## config.mk

```make
export PLATFORM = asap7
export DESIGN_NAME = bram_port_arbiter_flat
export DESIGN_NICKNAME = d
export VERILOG_FILES = /design/src/rtl/bram_port_arbiter_if.sv /design/src/rtl/bram_port_arbiter.sv /design/src/flat_wrapper.sv
export SDC_FILE = /design/constraint.sdc
export NUM_CORES = 1
export LEC_CHECK = 0
export ABC_AREA = 1
export BUFFER_PORTS_ARGS = -buffer_cell BUFx2_ASAP7_75t_R
export CAP_MARGIN = 20
export CORE_UTILIZATION = 52
export CORNER = BC
export DETAILED_ROUTE_END_ITERATION = 8
export GPL_TIMING_DRIVEN = 1
export PLACE_DENSITY = 0.83
export SLEW_MARGIN = 15
export SYNTH_ARGS = -nofsm -noshare
export SYNTH_HDL_FRONTEND = slang
export SYNTH_SLANG_ARGS = --single-unit
```

## constraint.sdc

```tcl
# times in ps, capacitances in fF
create_clock -name clk -period 310 [get_ports clk]
set_input_delay 31 -clock clk [delete_from_list [all_inputs] [get_ports clk]]
set_output_delay 31 -clock clk [all_outputs]
set_load 5 [all_outputs]
```

## src/rtl/bram_port_arbiter_if.sv

```systemverilog
// Bus bundle between the three image-BRAM requesters, the arbiter and the BRAM port.
interface bram_port_arbiter_if;
  logic        ld_req_i;
  logic [17:0] ld_addr_i;
  logic [7:0]  ld_data_i;
  logic        ld_gnt_o;
  logic        ft_req_i;
  logic [17:0] ft_addr_i;
  logic        ft_gnt_o;
  logic        ft_rvalid_o;
  logic [7:0]  ft_rdata_o;
  logic        vg_req_i;
  logic [17:0] vg_addr_i;
  logic        vg_gnt_o;
  logic        vg_rvalid_o;
  logic [7:0]  vg_rdata_o;
  logic        ena_o;
  logic        wea_o;
  logic [17:0] addr_o;
  logic [7:0]  din_o;
  logic [7:0]  dout_i;
  logic        err_o;

  // Requester/BRAM side: drives requests and read data, observes everything else.
  modport master (
    output ld_req_i, ld_addr_i, ld_data_i, ft_req_i, ft_addr_i, vg_req_i, vg_addr_i, dout_i,
    input  ld_gnt_o, ft_gnt_o, ft_rvalid_o, ft_rdata_o, vg_gnt_o, vg_rvalid_o, vg_rdata_o,
           ena_o, wea_o, addr_o, din_o, err_o
  );

  // Arbiter side.
  modport slave (
    input  ld_req_i, ld_addr_i, ld_data_i, ft_req_i, ft_addr_i, vg_req_i, vg_addr_i, dout_i,
    output ld_gnt_o, ft_gnt_o, ft_rvalid_o, ft_rdata_o, vg_gnt_o, vg_rvalid_o, vg_rdata_o,
           ena_o, wea_o, addr_o, din_o, err_o
  );
endinterface

```

## src/rtl/bram_port_arbiter.sv

```systemverilog
// Single-port image BRAM arbiter: loader writes, fetch reads and VGA reads share one port.
// VGA wins unless it has held the port VGA_BURST cycles while others wait; loader and
// fetch alternate when both pend. Out-of-range accesses are granted but never reach the BRAM.
module bram_port_arbiter #(
  parameter int MAX_ROW   = 360,
  parameter int MAX_COL   = 540,
  parameter int READ_LAT  = 1,
  parameter int VGA_BURST = 8
) (
  input logic clk,
  input logic rst_n,
  bram_port_arbiter_if.slave bus
);

  localparam logic [17:0] DEPTH = 18'(MAX_ROW * MAX_COL);
  localparam int CW = $clog2(VGA_BURST + 1);
  localparam logic [CW-1:0] BURST = CW'(VGA_BURST);

  typedef enum logic {RR_LD, RR_FT} rr_e;

  rr_e                 rr_ptr;
  logic [CW-1:0]       vga_cnt;
  logic                g_ld, g_ft, g_vg;
  logic                any_gnt, others, oor;
  logic [17:0]         sel_addr;
  logic                iss_ft, iss_vg, iss_oor;
  logic [READ_LAT-1:0] p_ft, p_vg, p_oor;
  logic [7:0]          ft_hold, vg_hold, ret_data;
  logic                ena_q, wea_q, err_q;
  logic [17:0]         addr_q;
  logic [7:0]          din_q;

  // Grant selection; nothing is granted while reset is asserted.
  always_comb begin
    g_ld   = 1'b0;
    g_ft   = 1'b0;
    g_vg   = 1'b0;
    others = bus.ld_req_i | bus.ft_req_i;
    if (rst_n) begin
      if (bus.vg_req_i && ((vga_cnt < BURST) || !others)) g_vg = 1'b1;
      else if (bus.ld_req_i && bus.ft_req_i) begin
        if (rr_ptr == RR_LD) g_ld = 1'b1;
        else                 g_ft = 1'b1;
      end
      else if (bus.ld_req_i) g_ld = 1'b1;
      else if (bus.ft_req_i) g_ft = 1'b1;
    end
  end

  assign any_gnt  = g_ld | g_ft | g_vg;
  assign sel_addr = g_ld ? bus.ld_addr_i : (g_ft ? bus.ft_addr_i : bus.vg_addr_i);
  assign oor      = any_gnt && (sel_addr >= DEPTH);

  // Round-robin pointer between loader/fetch and the VGA burst counter.
  always_ff @(posedge clk or negedge rst_n) begin
    if (!rst_n) begin
      rr_ptr  <= RR_LD;
      vga_cnt <= '0;
    end else begin
      if (g_vg && others) begin
        if (vga_cnt != BURST) vga_cnt <= vga_cnt + CW'(1);
      end else begin
        vga_cnt <= '0;
      end
      if (g_ld)      rr_ptr <= RR_FT;
      else if (g_ft) rr_ptr <= RR_LD;
    end
  end

  // Registered BRAM port drive plus sticky out-of-range flag.
  always_ff @(posedge clk or negedge rst_n) begin
    if (!rst_n) begin
      ena_q   <= 1'b0;
      wea_q   <= 1'b0;
      addr_q  <= '0;
      din_q   <= '0;
      err_q   <= 1'b0;
      iss_ft  <= 1'b0;
      iss_vg  <= 1'b0;
      iss_oor <= 1'b0;
    end else begin
      iss_ft  <= g_ft;
      iss_vg  <= g_vg;
      iss_oor <= oor;
      if (any_gnt) begin
        ena_q  <= !oor;
        wea_q  <= g_ld && !oor;
        addr_q <= sel_addr;
        din_q  <= g_ld ? bus.ld_data_i : 8'd0;
        if (oor) err_q <= 1'b1;
      end else begin
        ena_q <= 1'b0;
        wea_q <= 1'b0;
      end
    end
  end

  // Read tag pipe: the tag leaves the last stage in the cycle douta is valid.
  always_ff @(posedge clk or negedge rst_n) begin
    if (!rst_n) begin
      p_ft  <= '0;
      p_vg  <= '0;
      p_oor <= '0;
    end else begin
      p_ft[0]  <= iss_ft;
      p_vg[0]  <= iss_vg;
      p_oor[0] <= iss_oor;
      for (int i = 1; i < READ_LAT; i++) begin
        p_ft[i]  <= p_ft[i-1];
        p_vg[i]  <= p_vg[i-1];
        p_oor[i] <= p_oor[i-1];
      end
    end
  end

  // Out-of-range reads never touched the BRAM, so they return zero.
  assign ret_data = p_oor[READ_LAT-1] ? 8'd0 : bus.dout_i;

  // Last returned data per reader, so rdata holds between pulses.
  always_ff @(posedge clk or negedge rst_n) begin
    if (!rst_n) begin
      ft_hold <= '0;
      vg_hold <= '0;
    end else begin
      if (p_ft[READ_LAT-1]) ft_hold <= ret_data;
      if (p_vg[READ_LAT-1]) vg_hold <= ret_data;
    end
  end

  assign bus.ld_gnt_o    = g_ld;
  assign bus.ft_gnt_o    = g_ft;
  assign bus.vg_gnt_o    = g_vg;
  assign bus.ft_rvalid_o = p_ft[READ_LAT-1];
  assign bus.vg_rvalid_o = p_vg[READ_LAT-1];
  assign bus.ft_rdata_o  = p_ft[READ_LAT-1] ? ret_data : ft_hold;
  assign bus.vg_rdata_o  = p_vg[READ_LAT-1] ? ret_data : vg_hold;
  assign bus.ena_o       = ena_q;
  assign bus.wea_o       = wea_q;
  assign bus.addr_o      = addr_q;
  assign bus.din_o       = din_q;
  assign bus.err_o       = err_q;

endmodule

```

## src/flat_wrapper.sv

```systemverilog
// flat-port wrapper written by rule: the top's interface ports become plain ports
module bram_port_arbiter_flat 
#(
  parameter int MAX_ROW   = 360,
  parameter int MAX_COL   = 540,
  parameter int READ_LAT  = 1,
  parameter int VGA_BURST = 8
)
  (clk, rst_n, bus_ld_req_i, bus_ld_addr_i, bus_ld_data_i, bus_ft_req_i, bus_ft_addr_i, bus_vg_req_i, bus_vg_addr_i, bus_dout_i, bus_ld_gnt_o, bus_ft_gnt_o, bus_ft_rvalid_o, bus_ft_rdata_o, bus_vg_gnt_o, bus_vg_rvalid_o, bus_vg_rdata_o, bus_ena_o, bus_wea_o, bus_addr_o, bus_din_o, bus_err_o);
  bram_port_arbiter_if bus_i ();
  input logic clk;
  input logic rst_n;
  input wire logic [$bits(bus_i.ld_req_i)-1:0] bus_ld_req_i;
  input wire logic [$bits(bus_i.ld_addr_i)-1:0] bus_ld_addr_i;
  input wire logic [$bits(bus_i.ld_data_i)-1:0] bus_ld_data_i;
  input wire logic [$bits(bus_i.ft_req_i)-1:0] bus_ft_req_i;
  input wire logic [$bits(bus_i.ft_addr_i)-1:0] bus_ft_addr_i;
  input wire logic [$bits(bus_i.vg_req_i)-1:0] bus_vg_req_i;
  input wire logic [$bits(bus_i.vg_addr_i)-1:0] bus_vg_addr_i;
  input wire logic [$bits(bus_i.dout_i)-1:0] bus_dout_i;
  output wire logic [$bits(bus_i.ld_gnt_o)-1:0] bus_ld_gnt_o;
  output wire logic [$bits(bus_i.ft_gnt_o)-1:0] bus_ft_gnt_o;
  output wire logic [$bits(bus_i.ft_rvalid_o)-1:0] bus_ft_rvalid_o;
  output wire logic [$bits(bus_i.ft_rdata_o)-1:0] bus_ft_rdata_o;
  output wire logic [$bits(bus_i.vg_gnt_o)-1:0] bus_vg_gnt_o;
  output wire logic [$bits(bus_i.vg_rvalid_o)-1:0] bus_vg_rvalid_o;
  output wire logic [$bits(bus_i.vg_rdata_o)-1:0] bus_vg_rdata_o;
  output wire logic [$bits(bus_i.ena_o)-1:0] bus_ena_o;
  output wire logic [$bits(bus_i.wea_o)-1:0] bus_wea_o;
  output wire logic [$bits(bus_i.addr_o)-1:0] bus_addr_o;
  output wire logic [$bits(bus_i.din_o)-1:0] bus_din_o;
  output wire logic [$bits(bus_i.err_o)-1:0] bus_err_o;
  assign bus_i.ld_req_i = bus_ld_req_i;
  assign bus_i.ld_addr_i = bus_ld_addr_i;
  assign bus_i.ld_data_i = bus_ld_data_i;
  assign bus_i.ft_req_i = bus_ft_req_i;
  assign bus_i.ft_addr_i = bus_ft_addr_i;
  assign bus_i.vg_req_i = bus_vg_req_i;
  assign bus_i.vg_addr_i = bus_vg_addr_i;
  assign bus_i.dout_i = bus_dout_i;
  assign bus_ld_gnt_o = bus_i.ld_gnt_o;
  assign bus_ft_gnt_o = bus_i.ft_gnt_o;
  assign bus_ft_rvalid_o = bus_i.ft_rvalid_o;
  assign bus_ft_rdata_o = bus_i.ft_rdata_o;
  assign bus_vg_gnt_o = bus_i.vg_gnt_o;
  assign bus_vg_rvalid_o = bus_i.vg_rvalid_o;
  assign bus_vg_rdata_o = bus_i.vg_rdata_o;
  assign bus_ena_o = bus_i.ena_o;
  assign bus_wea_o = bus_i.wea_o;
  assign bus_addr_o = bus_i.addr_o;
  assign bus_din_o = bus_i.din_o;
  assign bus_err_o = bus_i.err_o;
  bram_port_arbiter #(.MAX_ROW(MAX_ROW), .MAX_COL(MAX_COL), .READ_LAT(READ_LAT), .VGA_BURST(VGA_BURST)) u_core (.clk(clk), .rst_n(rst_n), .bus(bus_i));
endmodule
```

# Word-level counts from Yosys, hierarchy flattened
# Index checks and enable logic that the tools add are counted.
# totals
inputBits	75
regBits	56
# op_classes
mux	25
order_cmp	2
reduce_logical	10
add_sub_neg	1
eq_ne	2
bitwise_logic	3
# ops
operator	n
$mux 18	2
$mux 8	4
$ge 18x18->1 const B	1
$mux 1	17
$mux 4	2
$logic_and 1x1->1	5
$add 4x1->4 const B	1
$lt 4x4->1 const B	1
$ne 4x4->1 const B	1
$or 1x1->1	3
$logic_not 1->1	2
$ne 2x2->1 const B	1
$reduce_and 2->1	1
$reduce_bool 2->1	1
$logic_or 1x1->1	1

# Longest topological paths before layout
# logic_depth
word_depth	13
depth_mapped	13
mapped_depth_nobuf	12

# Worst setup path before layout
# OpenSTA, ideal clock, no wires.
# synth_timing
kind	reg-to-reg
startpoint	register u_core.rr_ptr
endpoint	register u_core.err_q, in the netlist u_core.bus.err_o
n_path_buf	2
slack_ps	83.3
stages_incl_launch_ff	13
arrival_time_ps	211.6
cell_sequence	DFFASRHQNx1 AND2x2 NOR2x2 NAND2x2 BUFx6f BUFx4f OAI21x1 OAI21x1 OAI21x1 NAND3x1 NOR2x2 OAI21x1 NAND2x2
# synth_between
elab_chain_len	9
elab_cells_between_ends	15
classes_between	order compare: 1; mux: 10; bitwise: 2; reduce/logical: 2
# synth_lines
item	line	source
start: declaration	bram_port_arbiter.sv:21	rr_e rr_ptr;
start signal: assignment	bram_port_arbiter.sv:57	rr_ptr <= RR_LD;
start signal: assignment	bram_port_arbiter.sv:65	if (g_ld) rr_ptr <= RR_FT;
start signal: assignment	bram_port_arbiter.sv:66	else if (g_ft) rr_ptr <= RR_LD;
$mux 1	bram_port_arbiter.sv:42	if (rr_ptr == RR_LD) g_ld = 1'b1;
$mux 1	bram_port_arbiter.sv:41	else if (bus.ld_req_i && bus.ft_req_i) begin
$mux 1	bram_port_arbiter.sv:40	if (bus.vg_req_i && ((vga_cnt < BURST) || !others)) g_vg = 1'b1;
$mux 1	bram_port_arbiter.sv:39	if (rst_n) begin
$mux 18 (2 in series)	bram_port_arbiter.sv:51	assign sel_addr = g_ld ? bus.ld_addr_i : (g_ft ? bus.ft_addr_i : bus.vg_addr_i);
$ge 18x18->1	bram_port_arbiter.sv:52	assign oor = any_gnt && (sel_addr >= DEPTH);
$logic_and 1x1->1	bram_port_arbiter.sv:52	
$reduce_and 2->1 (no line) (*)	-	
end signal: assignment	bram_port_arbiter.sv:77	err_q <= 1'b0;
end signal: assignment	bram_port_arbiter.sv:90	if (oor) err_q <= 1'b1;
end: declaration	bram_port_arbiter.sv:29	logic ena_q, wea_q, err_q;
# Mark *: on every way between the ends. The rest lies on a longest branch, timed or not.
# A chain may end at the register's enable or synchronous reset.

# Worst setup path in the final report
# layout_timing
startpoint	register u_core.rr_ptr
endpoint	register u_core.addr_q[4], in the netlist u_core.bus.addr_o[4]
# layout_between
elab_chain_len	6
elab_cells_between_ends	12
classes_between	mux: 10; bitwise: 2
# layout_lines
item	line	source
$mux 1	bram_port_arbiter.sv:42	
$mux 1	bram_port_arbiter.sv:41	
$mux 1	bram_port_arbiter.sv:40	
$mux 1	bram_port_arbiter.sv:39	
$mux 18 or $or 1x1->1 (tied branches) (2 in series)	bram_port_arbiter.sv:51, bram_port_arbiter.sv:50	
end signal: assignment	bram_port_arbiter.sv:88	addr_q <= sel_addr;
end: declaration	bram_port_arbiter.sv:30	logic [17:0] addr_q;
# Parallel ways exist; a longest one is shown, timed or not.

==> flow_summary.ini <==
[route]
viasPerCell = 5.957
wl_m2_um = 307
vias = 3491
first_pass_iters = 4
first_iter_violations = 59
wl_m4_um = 118
wl_m3_um = 461
wirelength_um = 950
postRouteAntennaNets = 0
wl_per_cell_um = 1.621
drc = 0

[synth]
yosys.area.top_type = DFFASRHQNx1
syn_area_um2 = 45.58
ys_warn_count = 1
synth-seq-area-share_pct = 46.58
yosys-top-cells-area = DFFASRHQNx1 47%, OAI21x1 7.7%, INVx1 6.6%
synth.avg_cell_area_um2 = 0.1385
yosys.area.top_type_share_pct = 46.58
ys_seq_elements = 56
synthCells = 329
yosysUniqueCellTypes = 30

[timing]
rsz0062_at_grt = false
period_share_pct = 85.56
fin_hold_ws_ps = 8.545
final_max_slew_viol_count = 0
finalSetupTns_ps = 0
worst_pin_slew_ps = 130.1
setup_violations = 0
skew_ps = 5.556
maxSlewHeadroom_pct = 59.33
hold_viol_final = 0
period_minus_slack_ps = 265.2
fmax_mhz = 3770

[clocking]
cts_buffers = 5
clk_pin_slew_worst_paths_ps = 36
postCtsSetupBuffers = 0
cts_tree = done
clock_latency_ps = 44
cts_resized = 0
h-tree-depth = 2
clockRootBuffer = BUFx2
hold_buffers = 10
clk_path_buf_depth = 2
cts.sinks = 56

[die]
die-area_um2 = 129.1
die_h_um = 11.36
ioPinCount = 125
coreArea_um2 = 85.26
start_util_pct = 53.45
row_count = 34
die_w_um = 11.36

[worst_setup_path]
critPathRequiredTime_ps = 341
start_kind = flop
critPathKind = reg -> reg
crit_path_end_kind = flop
crit_arrival_ps = 296
path_max_fanout = 36

[power]
irDropWorstVdd_mv = 3.530
power_frac_clock_pct = 20.5
power.density_mw_per_mm2 = 12020
power_switching_mw = 0.2784
p_leak_nw = 28.12
switching_share_pct = 38.93
power_frac_comb_pct = 39.2
power.internal_mw = 0.4367
seqPwrFrac_pct = 40.3

[placement]
gp_congestion = 0.5492
place_inst = 567
placed_cell_area_um2 = 57.82
port-buffer-count = 124
hpwl_um = 792.1

[global_routing]
grt-ovfl-total = 0
grt_max_degree = 60
grt_pass1_vias = 3543
grt_pass1_wl_mm = 1.524
track_usage_pct = 9.235

[run_status]
status = complete, no violations

[hold_path]
hp-class = in -> reg

[finish]
regArea_um2 = 21.23
most-common-layout-cells = 140 x BUFx2, 69 x INVx1, 56 x DFFASRHQNx1, 56 x TIEHIx1, 30 x OAI21x1
multi_input_area_um2 = 19.29
design_area_um2 = 59.50
finalNetCount = 592
final_cells = 586
fillers = 482
antenna_cells = 0
final_common_cell = BUFx2
final_layout_size_suffix_gt1_share_pct = 40.35
area_growth_pct = 30.55

[run]
drv_cap = 0
## state kept, by name, indices dropped and copies added (netlist names), 4 cells and up
register and flops:
u_core.vga_cnt 4, u_core.vg_hold 8, u_core.bus.addr_o 18, u_core.bus.din_o 8
u_core.ft_hold 8
## synth_stat cells (all sizes together)
cell type and count:
NOR2 24, OAI21 30, AND2 15, BUF 15, OA22 3, DFFASRHQN 56, INV 73, NAND3 4
AO21 22, OR2 11, AND3 3, AOI21 20, OA21 16, TIEHI 1, AOI22 2, NOR3 2
OA211 3, NAND2 20, AO32 8, AND5 1
## kinds of logic (layout without fill, tap and decap cells)
kind of cell / after synthesis / after routing / share of synthesized area, %
and+or+nand+nor: 80 / 80 / 17.27
DFF: 56 / 56 / 46.58
other: 1 / 56 / 0.09597
buffers and inverters: 88 / 222 / 11.00
AOI/OAI and AO/OA: 104 / 104 / 25.05
## per-stage QoR
stage                     total power, mW  worst slack, ps  util (%)
after floorplan                    0.4923            83.30         -
after global placement             0.5704            53.01     67.82
after detailed placement           0.5733            48.23     67.82
after CTS                          0.7190            44.34     69.70
after global routing               0.7374            35.83     69.78
final                              0.7151            44.75     69.78
## worst paths after layout
check,startpoint,depth (start not counted),slack (ps),end
setup / recovery,u_core.rr_ptr,9,45,u_core.bus.addr_o[4]
hold / removal,bus_ld_data_i[1],3,9,u_core.bus.din_o[1]
setup reg to reg,u_core.rr_ptr,9,45,u_core.bus.addr_o[4]
hold reg to reg,u_core.iss_ft,1,31,u_core.bus.ft_rvalid_o
max in group asynchronous,rst_n,2,253,u_core.ft_hold[7]
min in group asynchronous,rst_n,2,23,u_core.bus.addr_o[7]
## power groups by stage
stage | Sequential [mW] | Combinational [mW] | Clock (mW)
after floorplan | 0.290 | 0.202 | 0
after global placement | 0.294 | 0.276 | 0
after detailed placement | 0.295 | 0.279 | 0
after CTS | 0.288 | 0.282 | 0.149
after global routing | 0.290 | 0.293 | 0.155
final | 0.288 | 0.280 | 0.147
## critical path, cell delays in order (launching register included)
cell,delay (ps)
DFFASRHQNx1,56
NOR2x1,16
NOR2x2,18
NAND2x2,23
AND2x2,18
INVx1,5
AO21x2,32
INVx3,40
AO21x1,20
OA22x2,16
## routing by layer
metal,up-vias,GRT usage (%),part of all wire [%]
M5,0,3.675,6.5
M2,1816,19.08,32
M1,1357,-,-
M6,0,0,0
M3,243,18.72,49
M4,75,3.897,12
M7,-,0,0
## area by class of cell
type / count / area share [%]
sequential: 56 / 35.68
multi-input combinational: 184 / 32.42
timing repair buffer: 141 / 17.42
inverter: 73 / 5.562
tie: 56 / 4.117
tap: 68 / 3.333
clock buffer: 7 / 1.299
clock inverter: 1 / 0.1715
Note: power is estimated with default switching activity, not from simulation.
